--- config.mk ---
export PLATFORM = ihp-sg13g2
export DESIGN_NAME = apb_fifo_master
export DESIGN_NICKNAME = d
export VERILOG_FILES = /design/src/rtl/apb_mst_pkg.sv /design/src/rtl/apb_mst_tmo.sv /design/src/rtl/apb_fifo_master.sv
export SDC_FILE = /design/constraint.sdc
export NUM_CORES = 1
export LEC_CHECK = 0
export BUFFER_PORTS_ARGS = -buffer_cell sg13g2_buf_2
export CORE_UTILIZATION = 46
export CTS_BUF_LIST = sg13g2_buf_16
export DETAILED_ROUTE_END_ITERATION = 12
export PLACE_DENSITY = 0.72
export SLEW_MARGIN = 25
export SYNTH_ARGS = -nofsm -noshare
export SYNTH_HDL_FRONTEND = slang
export SYNTH_SLANG_ARGS = --single-unit
--- constraint.sdc ---
create_clock -name clk -period 1.07 [get_ports clk]
set_input_delay 0.214 -clock clk [delete_from_list [all_inputs] [get_ports clk]]
set_output_delay 0.214 -clock clk [all_outputs]
set_load 0.01 [all_outputs]
--- src/rtl/apb_mst_pkg.sv ---
// Shared types and field positions for the FIFO-driven APB master.
// Command word is {write, addr, wdata}; response word is {slverr, rdata}.
package apb_mst_pkg;

    typedef enum logic [1:0] {
        StIdle,
        StSetup,
        StAccess,
        StResp
    } state_e;

    localparam int unsigned CmdDataLsb = 0;
    localparam int unsigned RspDataLsb = 0;

    function automatic int unsigned cmd_wr_pos(input int unsigned addr_w,
                                               input int unsigned data_w);
        return addr_w + data_w;
    endfunction

    function automatic int unsigned cmd_addr_lsb(input int unsigned data_w);
        return data_w;
    endfunction

    function automatic int unsigned rsp_err_pos(input int unsigned data_w);
        return data_w;
    endfunction

endpackage

--- src/rtl/apb_mst_tmo.sv ---
// ACCESS-phase watchdog for apb_fifo_master; only built with APB_MST_TIMEOUT_EN.
// expired rises in the TIMEOUT_CYC-th consecutive cycle that run is held.
module apb_mst_tmo #(
    parameter int unsigned TIMEOUT_CYC = 16
) (
    input  logic clk,
    input  logic reset,
    input  logic clear,
    input  logic run,
    output logic expired
);

    localparam int unsigned CntW = $clog2(TIMEOUT_CYC + 1);

    logic [CntW-1:0] cnt_q;

    // Count starts at 0 in the first ACCESS cycle, so the limit is TIMEOUT_CYC-1.
    assign expired = run && (cnt_q == CntW'(TIMEOUT_CYC - 1));

    always_ff @(posedge clk or negedge reset) begin
        if (!reset) begin
            cnt_q <= '0;
        end else if (clear) begin
            cnt_q <= '0;
        end else if (run && !expired) begin
            cnt_q <= cnt_q + CntW'(1);
        end
    end

endmodule

--- src/rtl/apb_fifo_master.sv ---
// APB master that drains a command FIFO and fills a response FIFO, one transfer at a time.
// Optional ACCESS timeout is enabled by defining APB_MST_TIMEOUT_EN.
module apb_fifo_master
    import apb_mst_pkg::*;
#(
    parameter int unsigned ADDR_W      = 8,
    parameter int unsigned DATA_W      = 32,
    parameter int unsigned TIMEOUT_CYC = 16
) (
    input  logic                     clk,
    input  logic                     reset,
    input  logic                     cmd_empty_i,
    input  logic [ADDR_W+DATA_W:0]   cmd_data_i,
    output logic                     cmd_pop_o,
    input  logic                     rsp_full_i,
    output logic                     rsp_push_o,
    output logic [DATA_W:0]          rsp_data_o,
    output logic                     psel_o,
    output logic                     penable_o,
    output logic                     pwrite_o,
    output logic [ADDR_W-1:0]        paddr_o,
    output logic [DATA_W-1:0]        pwdata_o,
    input  logic [DATA_W-1:0]        prdata_i,
    input  logic                     pready_i,
    input  logic                     pslverr_i,
    output logic                     busy_o
);

    localparam int unsigned CmdWrPos  = cmd_wr_pos(ADDR_W, DATA_W);
    localparam int unsigned AddrLsb   = cmd_addr_lsb(DATA_W);
    localparam int unsigned RspErrPos = rsp_err_pos(DATA_W);

    state_e              state_q;
    logic                psel_q;
    logic                penable_q;
    logic                pwrite_q;
    logic [ADDR_W-1:0]   paddr_q;
    logic [DATA_W-1:0]   pwdata_q;
    logic [DATA_W:0]     rsp_q;

    logic cmd_pop;
    logic rsp_push;
    logic tmo_expired;

    assign rsp_push = (state_q == StResp) && !rsp_full_i;
    // Pop from IDLE, or from RESP in the same cycle the response leaves; reset blocks it.
    assign cmd_pop  = reset && !cmd_empty_i &&
                      ((state_q == StIdle) || ((state_q == StResp) && !rsp_full_i));

`ifdef APB_MST_TIMEOUT_EN
    apb_mst_tmo #(
        .TIMEOUT_CYC (TIMEOUT_CYC)
    ) u_tmo (
        .clk     (clk),
        .reset   (reset),
        .clear   (cmd_pop),
        .run     (state_q == StAccess),
        .expired (tmo_expired)
    );
`else
    assign tmo_expired = 1'b0;
`endif

    always_ff @(posedge clk or negedge reset) begin
        if (!reset) begin
            state_q   <= StIdle;
            psel_q    <= 1'b0;
            penable_q <= 1'b0;
            pwrite_q  <= 1'b0;
            paddr_q   <= '0;
            pwdata_q  <= '0;
            rsp_q     <= '0;
        end else begin
            case (state_q)
                StIdle, StResp: begin
                    if (cmd_pop) begin
                        state_q   <= StSetup;
                        psel_q    <= 1'b1;
                        penable_q <= 1'b0;
                        pwrite_q  <= cmd_data_i[CmdWrPos];
                        paddr_q   <= cmd_data_i[AddrLsb +: ADDR_W];
                        pwdata_q  <= cmd_data_i[CmdDataLsb +: DATA_W];
                    end else if (rsp_push) begin
                        state_q <= StIdle;
                    end
                end
                StSetup: begin
                    state_q   <= StAccess;
                    penable_q <= 1'b1;
                end
                StAccess: begin
                    if (pready_i) begin
                        state_q                         <= StResp;
                        psel_q                          <= 1'b0;
                        penable_q                       <= 1'b0;
                        rsp_q[RspErrPos]                <= pslverr_i;
                        rsp_q[RspDataLsb +: DATA_W]     <= pwrite_q ? '0 : prdata_i;
                    end else if (tmo_expired) begin
                        state_q                         <= StResp;
                        psel_q                          <= 1'b0;
                        penable_q                       <= 1'b0;
                        rsp_q[RspErrPos]                <= 1'b1;
                        rsp_q[RspDataLsb +: DATA_W]     <= '0;
                    end
                end
                default: state_q <= StIdle;
            endcase
        end
    end

    assign cmd_pop_o  = cmd_pop;
    assign rsp_push_o = rsp_push;
    assign rsp_data_o = rsp_q;
    assign psel_o     = psel_q;
    assign penable_o  = penable_q;
    assign pwrite_o   = pwrite_q;
    assign paddr_o    = paddr_q;
    assign pwdata_o   = pwdata_q;
    assign busy_o     = (state_q != StIdle);

endmodule

--- ihp-sg13g2_excerpts/config.mk ---
# From ihp-sg13g2/config.mk (excerpt)
# A value set with ?= is a default, which the design's own settings replace.
export DONT_USE_CELLS += \
sg13g2_lgcp_1 \
sg13g2_sighold \
sg13g2_slgcp_1 \
sg13g2_dfrbp_2
export IO_PLACER_V ?= Metal2
export IO_PLACER_H ?= Metal3
export MIN_ROUTING_LAYER    ?= Metal2
export MAX_ROUTING_LAYER    ?= Metal5
--- ihp-sg13g2_excerpts/tech.lef ---
# From ihp-sg13g2/lef/sg13g2_tech.lef (excerpt)
LAYER Metal2
  TYPE ROUTING ;
  DIRECTION VERTICAL ;
  PITCH 0.48 ;
  WIDTH 0.20 ;
END Metal2
LAYER Metal3
  TYPE ROUTING ;
  DIRECTION HORIZONTAL ;
  PITCH 0.42 ;
  WIDTH 0.20 ;
END Metal3
LAYER Metal4
  TYPE ROUTING ;
  DIRECTION VERTICAL ;
  PITCH 0.48 ;
  WIDTH 0.20 ;
END Metal4
LAYER Metal5
  TYPE ROUTING ;
  DIRECTION HORIZONTAL ;
  PITCH 0.42 ;
  WIDTH 0.20 ;
END Metal5
# From ihp-sg13g2/lef/sg13g2_stdcell.lef (excerpt)
SITE CoreSite
  CLASS CORE ;
  SIZE 0.48 BY 3.78 ;
END CoreSite
--- ihp-sg13g2_excerpts/setRC.tcl ---
# From ihp-sg13g2/setRC.tcl (excerpt)
# Resistance in kohm and capacitance in pF, per um of wire. Final timing uses extracted values instead.
set_layer_rc -layer Metal2 -resistance 2.53519E-03 -capacitance 1.69121E-04
set_layer_rc -layer Metal3 -resistance 1.54329E-03 -capacitance 1.82832E-04
set_layer_rc -layer Metal4 -resistance 6.31424E-04 -capacitance 1.66454E-04
set_layer_rc -layer Metal5 -resistance 6.84051E-04 -capacitance 8.57431E-05
set_wire_rc -signal -resistance 2.07259E-03 -capacitance 1.73072E-04
set_wire_rc -clock -resistance 2.48603E-03 -capacitance 1.44812E-04
--- ihp-sg13g2_excerpts/cells.lib ---
/* Parts of the Liberty data used for synthesis and timing (excerpt, values as in the source).
   Cells: for some kinds of gate, the type with the most instances after synthesis of the first run.
   Some cells of the worst setup path after synthesis of the first run are included. Some of that
   path's arcs have their delay table, in full. Everything else is left out. */
/* ihp-sg13g2/lib/sg13g2_stdcell_typ_1p20V_25C.lib */
library (sg13g2_stdcell_typ_1p20V_25C) {
  delay_model : table_lookup;
  capacitive_load_unit (1,pf);
  leakage_power_unit : "1pW";
  time_unit : "1ns";
  voltage_unit : "1V";
  input_threshold_pct_fall : 50;
  input_threshold_pct_rise : 50;
  nom_temperature : 25;
  nom_voltage : 1.2;
  output_threshold_pct_fall : 50;
  output_threshold_pct_rise : 50;
  slew_lower_threshold_pct_fall : 20;
  slew_lower_threshold_pct_rise : 20;
  slew_upper_threshold_pct_fall : 80;
  slew_upper_threshold_pct_rise : 80;
  operating_conditions (sg13g2_stdcell_typ_1p20V_25C) {
    process : 1;
    temperature : 25;
    voltage : 1.2;
  }
  lu_table_template (TIMING_DELAY_7x7ds1) {
    variable_1 : input_net_transition;
    variable_2 : total_output_net_capacitance;
  }
  cell (sg13g2_dfrbpq_1) {
    area : 48.9888;
    cell_leakage_power : 510.516;
    pin (Q) {
      direction : "output";
      function : "IQ";
      timing () {
        related_pin : "CLK";
        timing_sense : non_unate;
        timing_type : rising_edge;
        cell_rise (TIMING_DELAY_7x7ds1) {
          index_1 ("0.0186, 0.0966, 0.174, 0.3294, 0.6408, 1.263, 2.5074");
          index_2 ("0.001, 0.0234, 0.039, 0.0648, 0.108, 0.18, 0.3");
          values ( \
            "0.156312, 0.221556, 0.264872, 0.336742, 0.456284, 0.655461, 0.98727", \
            "0.193883, 0.259702, 0.303134, 0.374646, 0.494267, 0.693571, 1.02603", \
            "0.219552, 0.28525, 0.328671, 0.400172, 0.519756, 0.718981, 1.05283", \
            "0.258003, 0.323679, 0.367198, 0.438686, 0.558207, 0.75734, 1.0894", \
            "0.313349, 0.378983, 0.422406, 0.494019, 0.613563, 0.812697, 1.14462", \
            "0.389671, 0.455303, 0.498808, 0.570266, 0.689911, 0.889149, 1.22102", \
            "0.492522, 0.55849, 0.601935, 0.673454, 0.793027, 0.992345, 1.32417" \
          );
        }
      }
    }
    pin (CLK) {
      direction : "input";
      capacitance : 0.00276968;
      rise_capacitance : 0.00296935;
      fall_capacitance : 0.00253673;
    }
    pin (D) {
      direction : "input";
      capacitance : 0.00141962;
      rise_capacitance : 0.00140953;
      fall_capacitance : 0.00142972;
    }
    pin (RESET_B) {
      direction : "input";
      capacitance : 0.00508666;
      rise_capacitance : 0.00509659;
      fall_capacitance : 0.00507838;
    }
    ff (IQ,IQN) {
      clear : "RESET_B'";
      clocked_on : "CLK";
      next_state : "D";
    }
  }
  cell (sg13g2_inv_1) {
    area : 5.4432;
    cell_leakage_power : 63.0032;
    pin (Y) {
      direction : "output";
      function : "!(A)";
    }
    pin (A) {
      direction : "input";
      capacitance : 0.00286745;
      rise_capacitance : 0.0029192;
      fall_capacitance : 0.00281571;
    }
  }
  cell (sg13g2_nand2_1) {
    area : 7.2576;
    cell_leakage_power : 81.2456;
    pin (Y) {
      direction : "output";
      function : "!(A*B)";
    }
    pin (A) {
      direction : "input";
      capacitance : 0.00288593;
      rise_capacitance : 0.00292764;
      fall_capacitance : 0.00284422;
    }
    pin (B) {
      direction : "input";
      capacitance : 0.00297812;
      rise_capacitance : 0.00309603;
      fall_capacitance : 0.0028602;
    }
  }
  cell (sg13g2_nand2_2) {
    area : 10.8864;
    pin (Y) {
      direction : "output";
      function : "!(A*B)";
      timing () {
        related_pin : "B";
        timing_sense : negative_unate;
        timing_type : combinational;
        cell_fall (TIMING_DELAY_7x7ds1) {
          index_1 ("0.0186, 0.0966, 0.174, 0.3294, 0.6408, 1.263, 2.5074");
          index_2 ("0.001, 0.0468, 0.078, 0.1296, 0.216, 0.36, 0.6");
          values ( \
            "0.0335398, 0.133185, 0.199677, 0.309473, 0.493418, 0.799786, 1.31017", \
            "0.0573555, 0.170153, 0.237361, 0.347459, 0.53152, 0.838136, 1.34871", \
            "0.0707263, 0.201703, 0.271956, 0.383336, 0.567648, 0.874229, 1.38559", \
            "0.0874377, 0.253501, 0.332187, 0.450887, 0.638709, 0.946017, 1.45676", \
            "0.109149, 0.33448, 0.431088, 0.567201, 0.771483, 1.08904, 1.60204", \
            "0.141235, 0.454795, 0.580609, 0.752435, 0.993675, 1.34648, 1.8855", \
            "0.190172, 0.620193, 0.797667, 1.02807, 1.33693, 1.76615, 2.37824" \
          );
        }
      }
    }
    pin (A) {
      direction : "input";
      capacitance : 0.00559162;
      rise_capacitance : 0.00568422;
      fall_capacitance : 0.00549903;
    }
    pin (B) {
      direction : "input";
      capacitance : 0.00571313;
      rise_capacitance : 0.00595231;
      fall_capacitance : 0.00547395;
    }
  }
  cell (sg13g2_nor2_1) {
    area : 7.2576;
    cell_leakage_power : 82.9235;
    pin (Y) {
      direction : "output";
      function : "!(A+B)";
    }
    pin (A) {
      direction : "input";
      capacitance : 0.00304068;
      rise_capacitance : 0.00301218;
      fall_capacitance : 0.00306918;
    }
    pin (B) {
      direction : "input";
      capacitance : 0.00291906;
      rise_capacitance : 0.00299277;
      fall_capacitance : 0.00284534;
    }
  }
  cell (sg13g2_nor3_2) {
    area : 16.3296;
    pin (Y) {
      direction : "output";
      function : "!(A+B+C)";
      timing () {
        related_pin : "C";
        timing_sense : negative_unate;
        timing_type : combinational;
        cell_fall (TIMING_DELAY_7x7ds1) {
          index_1 ("0.0186, 0.0966, 0.174, 0.3294, 0.6408, 1.263, 2.5074");
          index_2 ("0.001, 0.0468, 0.078, 0.1296, 0.216, 0.36, 0.6");
          values ( \
            "0.0219158, 0.0750388, 0.109612, 0.166759, 0.262387, 0.421814, 0.687382", \
            "0.0433905, 0.121461, 0.158881, 0.217158, 0.312757, 0.472176, 0.737876", \
            "0.0543906, 0.156197, 0.200116, 0.263631, 0.361862, 0.52141, 0.786924", \
            "0.0677191, 0.208145, 0.264289, 0.341338, 0.451942, 0.617763, 0.884254", \
            "0.0840272, 0.283749, 0.360884, 0.462441, 0.600295, 0.792951, 1.07718", \
            "0.100625, 0.386853, 0.497984, 0.638178, 0.825801, 1.07197, 1.41163", \
            "0.110892, 0.514108, 0.677646, 0.884244, 1.14497, 1.48558, 1.93061" \
          );
        }
      }
    }
    pin (A) {
      direction : "input";
      capacitance : 0.00575969;
      rise_capacitance : 0.00569391;
      fall_capacitance : 0.00582547;
    }
    pin (B) {
      direction : "input";
      capacitance : 0.0057518;
      rise_capacitance : 0.00575015;
      fall_capacitance : 0.00575344;
    }
    pin (C) {
      direction : "input";
      capacitance : 0.00557185;
      rise_capacitance : 0.00574315;
      fall_capacitance : 0.00540054;
    }
  }
  cell (sg13g2_o21ai_1) {
    area : 9.072;
    cell_leakage_power : 126.64;
    pin (Y) {
      direction : "output";
      function : "!((A1+A2)*B1)";
    }
    pin (A1) {
      direction : "input";
      capacitance : 0.00337155;
      rise_capacitance : 0.00346418;
      fall_capacitance : 0.00327892;
    }
    pin (A2) {
      direction : "input";
      capacitance : 0.0033406;
      rise_capacitance : 0.00352754;
      fall_capacitance : 0.00315366;
    }
    pin (B1) {
      direction : "input";
      capacitance : 0.00320963;
      rise_capacitance : 0.00329962;
      fall_capacitance : 0.00311964;
    }
  }
}
Word-level counts from Yosys, hierarchy flattened
Index checks and enable logic that the tools add are counted.
{"block": "word_totals", "output_inout_bits": 79, "register_bits": 78, "wordCells": 39, "in_bits": 79}
{"block": "classes", "muxes": 11, "reduce_logical": 15, "eq_ne": 6}
{"operator": "33-bit two-way mux", "n": 1}
{"operator": "32-bit two-way mux", "n": 1}
{"operator": "2-bit AND reduction", "n": 4}
{"operator": "2-bit two-way mux", "n": 3}
{"operator": "2-bit case mux with 3 select lines", "n": 1}
{"operator": "2-bit equality test (second input constant)", "n": 2}
{"operator": "2-bit inequality test (second input constant)", "n": 2}
{"operator": "2-bit nonzero test", "n": 2}
{"operator": "1-bit logical AND", "n": 3}
{"operator": "1-bit two-way mux", "n": 3}
{"operator": "3-bit inequality test (second input constant)", "n": 1}
{"operator": "1-bit case mux with 3 select lines", "n": 1}
{"operator": "3-bit AND reduction", "n": 1}
{"operator": "2-bit by 1-bit equality test with 1-bit output (second input constant)", "n": 1}
{"operator": "1-bit zero test", "n": 2}
{"operator": "2-bit zero test", "n": 1}
{"operator": "1-bit case mux with 2 select lines", "n": 1}
{"operator": "2-bit OR reduction", "n": 1}
{"operator": "1-bit logical OR", "n": 1}

Longest topological paths before layout
Gate-level depths: netlist of the first run.
{"block": "logic_depth", "depth_word": 6, "ltp_mapped": 8, "mapped_depth_nobuf": 4}

Worst setup path after synthesis of the first run
No wires, ideal clock.
{"block": "synth_path", "path_type": "reg-to-reg", "start": "reg state_q[1]", "end": "reg paddr_q[0], in the netlist paddr_o[0]", "path_buffers": 3, "synth_period_minus_slack_ns": 0.892, "slack_ns": 0.178, "arrival_time_ns": 0.771, "path_stages_with_launch": 8, "t_required_ns": 0.949, "setup_ns": 0.121, "cell_sequence": "dfrbpq_1 -> buf_16 -> nor2b_2 -> nand2_2 -> buf_8 -> buf_16 -> nor3_2 -> nor3_2"}
{"block": "synth_via", "elab_chain_cells": 5, "elab_cells_between_ends": 7, "classes_between": "1 x eq/ne; 6 x reduce/logical"}
{"item": "start: declaration", "line": "apb_fifo_master.sv:33", "source": "state_e state_q;"}
{"item": "start signal: assignment", "line": "apb_fifo_master.sv:66", "source": "state_q <= StIdle;"}
{"item": "start signal: assignment", "line": "apb_fifo_master.sv:77", "source": "state_q <= StSetup;"}
{"item": "start signal: assignment", "line": "apb_fifo_master.sv:84", "source": "state_q <= StIdle;"}
{"item": "2-bit equality test", "line": "apb_fifo_master.sv:48, apb_fifo_master.sv:74"}
{"item": "1-bit logical AND", "line": "apb_fifo_master.sv:48", "source": "((state_q == StIdle) || ((state_q == StResp) && !rsp_full_i));"}
{"item": "1-bit logical OR", "line": "apb_fifo_master.sv:48"}
{"item": "1-bit logical AND", "line": "apb_fifo_master.sv:47", "source": "assign cmd_pop = reset && !cmd_empty_i &&"}
{"item": "2-bit AND reduction (no line) (*)"}
{"item": "end signal: assignment", "line": "apb_fifo_master.sv:81", "source": "paddr_q <= cmd_data_i[AddrLsb +: ADDR_W];"}
{"item": "end: declaration", "line": "apb_fifo_master.sv:37", "source": "logic [ADDR_W-1:0] paddr_q;"}
Every way passes the cells marked *; elsewhere a longest branch is shown, timed or not.
A chain may end at the register's enable or synchronous reset.

Worst setup path after layout of the first run
{"block": "layout_path", "start": "reg state_q[1]", "end": "out cmd_pop_o"}
{"block": "layout_via", "elab_chain_cells": 4, "elab_cells_between_ends": 5, "classes_between": "1 x eq/ne; 4 x reduce/logical"}
{"item": "2-bit equality test", "line": "apb_fifo_master.sv:48"}
{"item": "1-bit logical AND", "line": "apb_fifo_master.sv:48"}
{"item": "1-bit logical OR (*)", "line": "apb_fifo_master.sv:48"}
{"item": "1-bit logical AND (*)", "line": "apb_fifo_master.sv:47"}
{"item": "end: declaration", "line": "apb_fifo_master.sv:14", "source": "output logic cmd_pop_o,"}
Marks and branches as above.

Cells and area after synthesis of the first run, for the excerpt's cell types
{"cell": "nor2_1", "n": 83, "total_area_um2": 602.4}
{"cell": "dfrbpq_1", "n": 78, "total_area_um2": 3821.1}
{"cell": "o21ai_1", "n": 75, "total_area_um2": 680.4}
{"cell": "nand2_1", "n": 66, "total_area_um2": 479.0}
{"cell": "nor3_2", "n": 59, "total_area_um2": 963.4}
{"cell": "inv_1", "n": 42, "total_area_um2": 228.6}
{"cell": "nand2_2", "n": 1, "total_area_um2": 10.9}
{"cell": "other types (19)", "n": 174, "total_area_um2": 2188.4}
{"cell": "total", "n": 578, "total_area_um2": 8974.3}

Cell delays on the worst setup path before layout of the first run
No wires, ideal clock.
{"block": "synth_path_start", "path_type": "reg-to-reg", "launch_clock_arrival_ns": 0.0000}
{"cell": "dfrbpq_1", "arc": "CLK -> Q", "edges": "rise -> rise", "input_slew_ns": 0.0000, "fanout": 1, "output_load_pF": 0.0173, "cell_delay_ns": 0.1948}
{"cell": "buf_16", "arc": "A -> X", "edges": "rise -> rise", "input_slew_ns": 0.0798, "fanout": 8, "output_load_pF": 0.0286, "cell_delay_ns": 0.0911}
{"cell": "nor2b_2", "arc": "B_N -> Y", "edges": "rise -> rise", "input_slew_ns": 0.0240, "fanout": 2, "output_load_pF": 0.0095, "cell_delay_ns": 0.1062}
{"cell": "nand2_2", "arc": "B -> Y", "edges": "rise -> fall", "input_slew_ns": 0.0578, "fanout": 1, "output_load_pF": 0.0084, "cell_delay_ns": 0.0627}
{"cell": "buf_8", "arc": "A -> X", "edges": "fall -> fall", "input_slew_ns": 0.0409, "fanout": 7, "output_load_pF": 0.0789, "cell_delay_ns": 0.1012}
{"cell": "buf_16", "arc": "A -> X", "edges": "fall -> fall", "input_slew_ns": 0.0452, "fanout": 10, "output_load_pF": 0.0575, "cell_delay_ns": 0.0859}
{"cell": "nor3_2", "arc": "B -> Y", "edges": "fall -> rise", "input_slew_ns": 0.0275, "fanout": 1, "output_load_pF": 0.0057, "cell_delay_ns": 0.0888}
{"cell": "nor3_2", "arc": "C -> Y", "edges": "rise -> fall", "input_slew_ns": 0.0835, "fanout": 1, "output_load_pF": 0.0014, "cell_delay_ns": 0.0405}
{"block": "synth_capture", "arrival_time_ns": 0.7712, "t_required_ns": 0.9487, "slack_ns": 0.1775}

==> metrics.md, run 1 <==
| Metric | Value |
|---|---|
| Top flip-flop cell by instance count after synthesis | sg13g2_dfrbpq_1 |
| Max Slew Vio Count | 0 |
| Final global-route overflow total | 0 |
| Top cell type by total area after synthesis | sg13g2_dfrbpq_1 |
| Static leakage | 556 nW |
| Wire length after detailed routing | 21.1 mm |
| Cells on Worst Hold Path | 3 |
| Arrival time of data at the critical path endpoint | 0.83 ns |
| Maximum number of pins on one net before global-route repair | 17 |
| Slowest stage cell on the critical path | sg13g2_dfrbpq_2 |
| Nets | 896 |
| Placeable core region | 18,900 um2 |
| Number of global-route vias before repair | 4,942 |
| Mean number of vias per cell | 5.90 |
| Synth top area share | 42.6% |
| # diodes | 0 |
| Synthesized flop and latch total | 78 |
| DRC violations left | 0 |
| Clock skew | 0.0159 ns |
| Cell area after synthesis | 8980 um2 |
| Via total after detailed routing | 4,820 |
| Slew HR | 90.8% |
| Max FO, Critical Path | 5 |
| Share of total power in combinational logic | 36.4% |
| Kind of start point of the critical path | register |
| Die Area | 30,500 um2 |
| MaxCap Viol Count | 0 |
| Logic depth of the worst register-to-register path | 7 |
| Achievable clock frequency | 959 MHz |
| Max-fanout violation count | 1 |
| I/O pin total | 158 |
| Share of final-layout standard cells stronger than drive strength 1 | 35.4% |
| Portion of the clock cycle consumed by the worst path in the final layout | 97.5% |
| Setup repair after global routing missed its margin | true |
| Global-route usage over all layers | 9.33% |
| Half-perimeter wire length after placement | 16.9 mm |
| Maximum VDD drop | 15.6 mV |
| Critical path's largest stage delay | 0.21 ns |
| Outcome | finished with violations |
| Power per cell area | 1310 nW/um2 |
| Net switching component of the power | 0.00447 W |
| Die Y-Extent | 175 um |
| Clock Tree Root | sg13g2_buf_16 |
| Final setup violation count | 0 |
| Average wire per standard cell | 25.8 um |
| Fraction of power consumed by the clock network | 21.8% |
| Worst path required time | 0.86 ns |
| Series of cell instances along the critical path | nor2b_2 > nand2_2 > a21oi_2 > buf_2 |
| Number of levels the H-tree was split into | 4 |
| Final non-filler cell area | 11,300 um2 |
| Worst-skew pair later-pin latency | 0.22 ns |
| Violated checks | fanout limit |
| Switching fraction of total power | 30.1% |
| Mean area per synthesized cell | 15.5 um2 |
| Crit path kind | reg -> out |
| Kind of capture point of the worst setup path | output port |
| Post-layout power | 0.0149 W |
| Die span in x | 175 um |
| Number of instances in the synthesized netlist | 578 |
| Quantity of hold-fixing buffers added after cts | 0 |
| Number of buffers created by CTS | 17 |
| First-pass GRT wire length | 32.9 mm |
| Synthesis warning total | 1 |
| Minimum setup slack in the final design | 0.0268 ns |
| Final Hold Vio Count | 0 |
| Post-synthesis sequential area ratio | 42.6% |
| Port Buffer Count | 157 |
| Smallest hold slack | 0.170 ns |
| Syn nets | 657 |
| Place WS | -0.0152 ns |
| Hold WC Path Type | in -> reg |
| RD Place Congestion | 0.556 |
| Count of cell types in the netlist | 26 |
| Slew at the pin with the worst max-slew slack | 0.230 ns |
| Area growth from synthesis to final layout | 26.3% |
| FP Rows | 36 |
| Cell with the most instances after synthesis | sg13g2_nor2_1 |
| Antenna violations before repair | 0 |
| Cell Count Post-Placement | 793 |
| Cell types with the highest counts after synthesis | 83 x sg13g2_nor2_1, 78 x sg13g2_dfrbpq_1, 75 x sg13g2_o21ai_1, 66 x sg13g2_nand2_1, 59 x sg13g2_nor3_2 |
| Internal power component | 0.0104 W |
| Number of iterations in the first detailed-routing pass | 4 |
| Post-CTS clock slew at the launch and capture registers of the worst setup and hold paths | 0.02 ns |
| Tap cell count | 0 |
| Shortest clock period the worst path allows after layout | 1.04 ns |
| Cell area after placement | 10,500 um2 |
| Post-route non-filler standard cell count | 817 |
| Worst-case clock buffer depth | 2 |
| TritonCTS clock tree | built |
| Violation count after the first detailed-routing iteration | 283 |
| Sequential share of power | 41.8% |
| Post-detailed-route count of antenna-violating nets | 0 |
| Clock sink count | 78 |
| Effective utilization at floorplan | 47.4% |
| Dominant cells by area after synthesis | sg13g2_dfrbpq_1 43%, sg13g2_nor3_2 11%, sg13g2_o21ai_1 7.6%, sg13g2_nor2_1 6.7%, sg13g2_nand2_1 5.3% |
-- final timing paths --
check | start | end | slack [ns]
setup / recovery | state_q[1] | cmd_pop_o | 0.03
hold / removal | prdata_i[10] | rsp_data_o[10] | 0.17
setup reg to reg | state_q[1] | pwdata_o[2] | 0.04
hold reg to reg | rsp_data_o[5] | rsp_data_o[5] | 0.28
max in group asynchronous | reset | rsp_data_o[13] | 0.27
min in group asynchronous | reset | paddr_o[0] | 0.32
-- stage by stage --
stage,utilization (%),setup TNS [ns]
5_1_grt,59.9,-0.104
3_3_place_gp,55.2,0
2_1_floorplan,-,0
4_1_cts,59.5,0
3_5_place_dp,55.2,-0.0383
6_report,59.9,0
-- cell type report --
type / instances / area (um2)
clock buffers: 17 / 771
repair buffers: 276 / 2580
clock inverters: 2 / 10.9
multi-input cells: 400 / 3900
flip-flops and latches: 78 / 3820
inverters: 44 / 249
fillers: 1009 / 7600
-- sequential cells by signal, indices dropped and copies added, names as in the netlist --
name and count:
paddr_o 8, penable_o 1, psel_o 1, pwdata_o 32, pwrite_o 1, rsp_data_o 33, state_q 2
-- critical path: cells and delay by family, from the launching register on --
family                 cells  cell delay (ns)
buffers and inverters      1             0.10
AND/OR/NAND/NOR            2             0.22
flip-flops                 1             0.21
AO/OA/AOI/OAI              1             0.09
-- routing by layer --
layer,routed length (um),global-route usage [%],up-vias
Metal5,0,0,-
Metal4,631,0.178,0
Metal3,9880,15.1,121
Metal2,10600,23.0,2195
Metal1,-,-,2504
-- power by group through the flow --
stage	logic [W]	registers, W	clock network [W]
floorplan	0.00336	0.00634	0
global placement	0.00507	0.00621	0
detailed placement	0.00528	0.00623	0
CTS	0.00533	0.00623	0.00328
global route	0.00596	0.00633	0.00340
finish	0.00541	0.00622	0.00324
-- what timing repair did --
action	4_1_cts	5_1_grt
endpoints found under the setup margin	8	24
gates resized for setup	6	8
setup buffers	2	3
pin swaps	0	2
-- cell usage in the layout, fill, tap and decap left out, types with 22 or more instances in the layout --
cell and count:
sg13g2_a22oi_1 41, sg13g2_buf_1 72, sg13g2_buf_2 178, sg13g2_dfrbpq_1 76
sg13g2_inv_1 43, sg13g2_nand2_1 65, sg13g2_nand3_1 41, sg13g2_nor2_1 83
sg13g2_nor3_1 22, sg13g2_nor3_2 59, sg13g2_o21ai_1 75
-- logic make-up after synthesis --
family	Yosys count	share of synthesized area, %
simple gates	277	29.8
compound gates	122	13.4
flops	78	42.6
buf+inv	100	14.0
mux	1	0.202
Note: power is estimated with default switching activity, not from simulation.
==> run 2, diff against run 1 <==
Clock period 1.07 ns to 1.1 ns, I/O delays scaled along.
==> run 2 against run 1 <==
Critical path depth unchanged. Worst hold slack improved by 0.011 ns. First-iteration DRC count decreased by 1.1%. Clock power decreased by 2%. Highest routed layer unchanged. Critical endpoint unchanged. Largest cell class unchanged. Global-route usage decreased by 0.065 points. The run still ends with fanout limit unresolved. Die area unchanged.
==> metrics.md, run 2 (same netlist as run 1, synthesis figures left out) <==
| Metric | Value |
|---|---|
| Outcome | finished with violations |
| Violated checks | fanout limit |
| Max FO, Critical Path | 5 |
| Slew at the pin with the worst max-slew slack | 0.249 ns |
| Final Hold Vio Count | 0 |
| FP Rows | 36 |
| Worst-skew pair later-pin latency | 0.21 ns |
| Die span in x | 175 um |
| Wl on Metal2 | 10.7 mm |
| Series of cell instances along the critical path | nor2b_2 > nand2_2 > a21oi_2 > buf_2 |
| Slowest stage cell on the critical path | sg13g2_dfrbpq_2 |
| Kind of capture point of the worst setup path | output port |
| Maximum VDD drop | 38.1 mV |
| Post-CTS clock slew at the launch and capture registers of the worst setup and hold paths | 0.02 ns |
| Area growth from synthesis to final layout | 25.9% |
| Placeable core region | 18,900 um2 |
| DRC violations left | 0 |
| Maximum number of pins on one net before global-route repair | 17 |
| Power per cell area | 1280 nW/um2 |
| TritonCTS clock tree | built |
| Clock skew | 0.00335 ns |
| Sum Neg Setup Slack | 0 ns |
| Mean number of vias per cell | 5.94 |
| Max-fanout violation count | 1 |
| Clock sink count | 78 |
| Launch point of the worst reg-to-reg path | state_q[1] |
| Smallest hold slack | 0.181 ns |
| Kind of start point of the critical path | register |
| Cell area after placement | 10,400 um2 |
| Share of final-layout standard cells stronger than drive strength 1 | 34.9% |
| Number of iterations in the first detailed-routing pass | 4 |
| Via total after detailed routing | 4,882 |
| Worst setup path startpoint | state_q[1] |
| Global-route usage over all layers | 9.27% |
| MaxCap Viol Count | 0 |
| Commonest non-fill, non-tap cell in the layout | sg13g2_buf_2 |
| Wire length on Metal3 | 9.66 mm |
| Nets | 901 |
| Quantity of hold-fixing buffers added after cts | 0 |
| # diodes | 0 |
| Effective utilization at floorplan | 47.4% |
| Clock Tree Root | sg13g2_buf_16 |
| Gate family responsible for the most delay along the worst path | simple AND/OR/NAND/NOR gates |
| Critical path's largest stage delay | 0.21 ns |
| Shortest clock period the worst path allows after layout | 1.08 ns |
| Startpoint of the lowest-slack hold path | prdata_i[23] |
| Worst path required time | 0.88 ns |
| Violation count after the first detailed-routing iteration | 280 |
| Crit path kind | reg -> out |
| Number of buffers created by CTS | 17 |
| Setup repair after global routing missed its margin | true |
| Antenna violations before repair | 0 |
| Max Slew Vio Count | 0 |
| Achievable clock frequency | 928 MHz |
| Static leakage | 561 nW |
| First-pass GRT wire length | 32.6 mm |
| Half-perimeter wire length after placement | 16.9 mm |
| Portion of the clock cycle consumed by the worst path in the final layout | 98.0% |
| Tap cell count | 0 |
| Port Buffer Count | 157 |
| Final setup violation count | 0 |
| Number of global-route vias before repair | 4,843 |
| Arrival time of data at the critical path endpoint | 0.86 ns |
| RD Place Congestion | 0.555 |
| Die Y-Extent | 175 um |
| Hold WC Path Type | in -> reg |
| Wire length after detailed routing | 21.1 mm |
| Fill cells | 1,004 |
| Final global-route overflow total | 0 |
| I/O pin total | 158 |
| Post-detailed-route count of antenna-violating nets | 0 |
| Number of levels the H-tree was split into | 4 |
| Die Area | 30,500 um2 |
| Worst-case clock buffer depth | 2 |
| Buf/Inv on CP | 1 |
| Number of flip-flops under the largest register name | 33 |
| Final non-filler cell area | 11,300 um2 |
| Average wire per standard cell | 25.7 um |
| Slew HR | 90.1% |
| Post-layout power | 0.0144 W |
| Commonest cells after routing, fill and taps aside | 184 x sg13g2_buf_2, 83 x sg13g2_nor2_1, 79 x sg13g2_buf_1 |
| Amount of wire on Metal4 after detailed routing | 726 um |
-- run 2: changes by cell type in the layout (fill, tap and decap cells not counted) --
cell | previous run | this run
sg13g2_buf_2 | 178 | 184
sg13g2_buf_1 | 72 | 79
sg13g2_buf_8 | 7 | 4
sg13g2_buf_4 | 19 | 14
-- run 2: path summary, 6_finish.rpt --
kind                                   to  slack [ns]  depth (start not counted)
min reg2reg                rsp_data_o[31]        0.28                          2
min                        rsp_data_o[23]        0.18                          3
max reg2reg                  pwdata_o[20]        0.04                          7
max in group asynchronous     pwdata_o[9]        0.29                          4
min in group asynchronous  rsp_data_o[13]        0.43                          3
max                             cmd_pop_o        0.02                          4
-- run 2: per-stage QoR --
stage | utilization (%) | setup slack (ns) | cells
floorplan | - | 0.208 | 578
global placement | 55.0 | 0.0101 | 796
detailed placement | 55.2 | -0.142 | 799
CTS | 59.5 | 0.0000295 | 820
global route | 59.7 | -0.0178 | 822
finish | 59.7 | 0.0221 | 822
-- run 2: repair_timing --
item | 4_1_cts | 5_1_grt
endpoints found under the setup margin | 6 | 24
setup buffers | 2 | 2
endpoints found under the hold margin | 0 | 0
resized for setup | 5 | 6
pin swaps | 1 | 1
-- run 2: power breakdown --
group	total, W	internal [W]	switching (W)
logic	0.00522	0.00231	0.00291
registers	0.00606	0.00554	0.000520
clock network	0.00317	0.00223	0.000935
total	0.0144	0.0101	0.00436
-- run 2: final cells by class --
cell class	count	area, um2	area share, %
inverters	44	249	2.20
clock buffers	17	771	6.82
repair buffers	281	2540	22.5
flip-flops and latches	78	3820	33.8
multi-input cells	400	3900	34.6
clock inverters	2	10.9	0.0963
-- run 2: worst min-delay path, cell delays in order --
cell	delay (ns)
sg13g2_buf_2	0.06
sg13g2_nand2_1	0.04
sg13g2_o21ai_1	0.05
-- run 2: routing by layer --
metal | share of wire [%] | vias up | global-route usage [%]
Metal5 | 0 | - | 0
Metal4 | 3.4 | 0 | 0.371
Metal3 | 46 | 151 | 14.6
Metal2 | 51 | 2216 | 23.1
Metal1 | - | 2515 | -
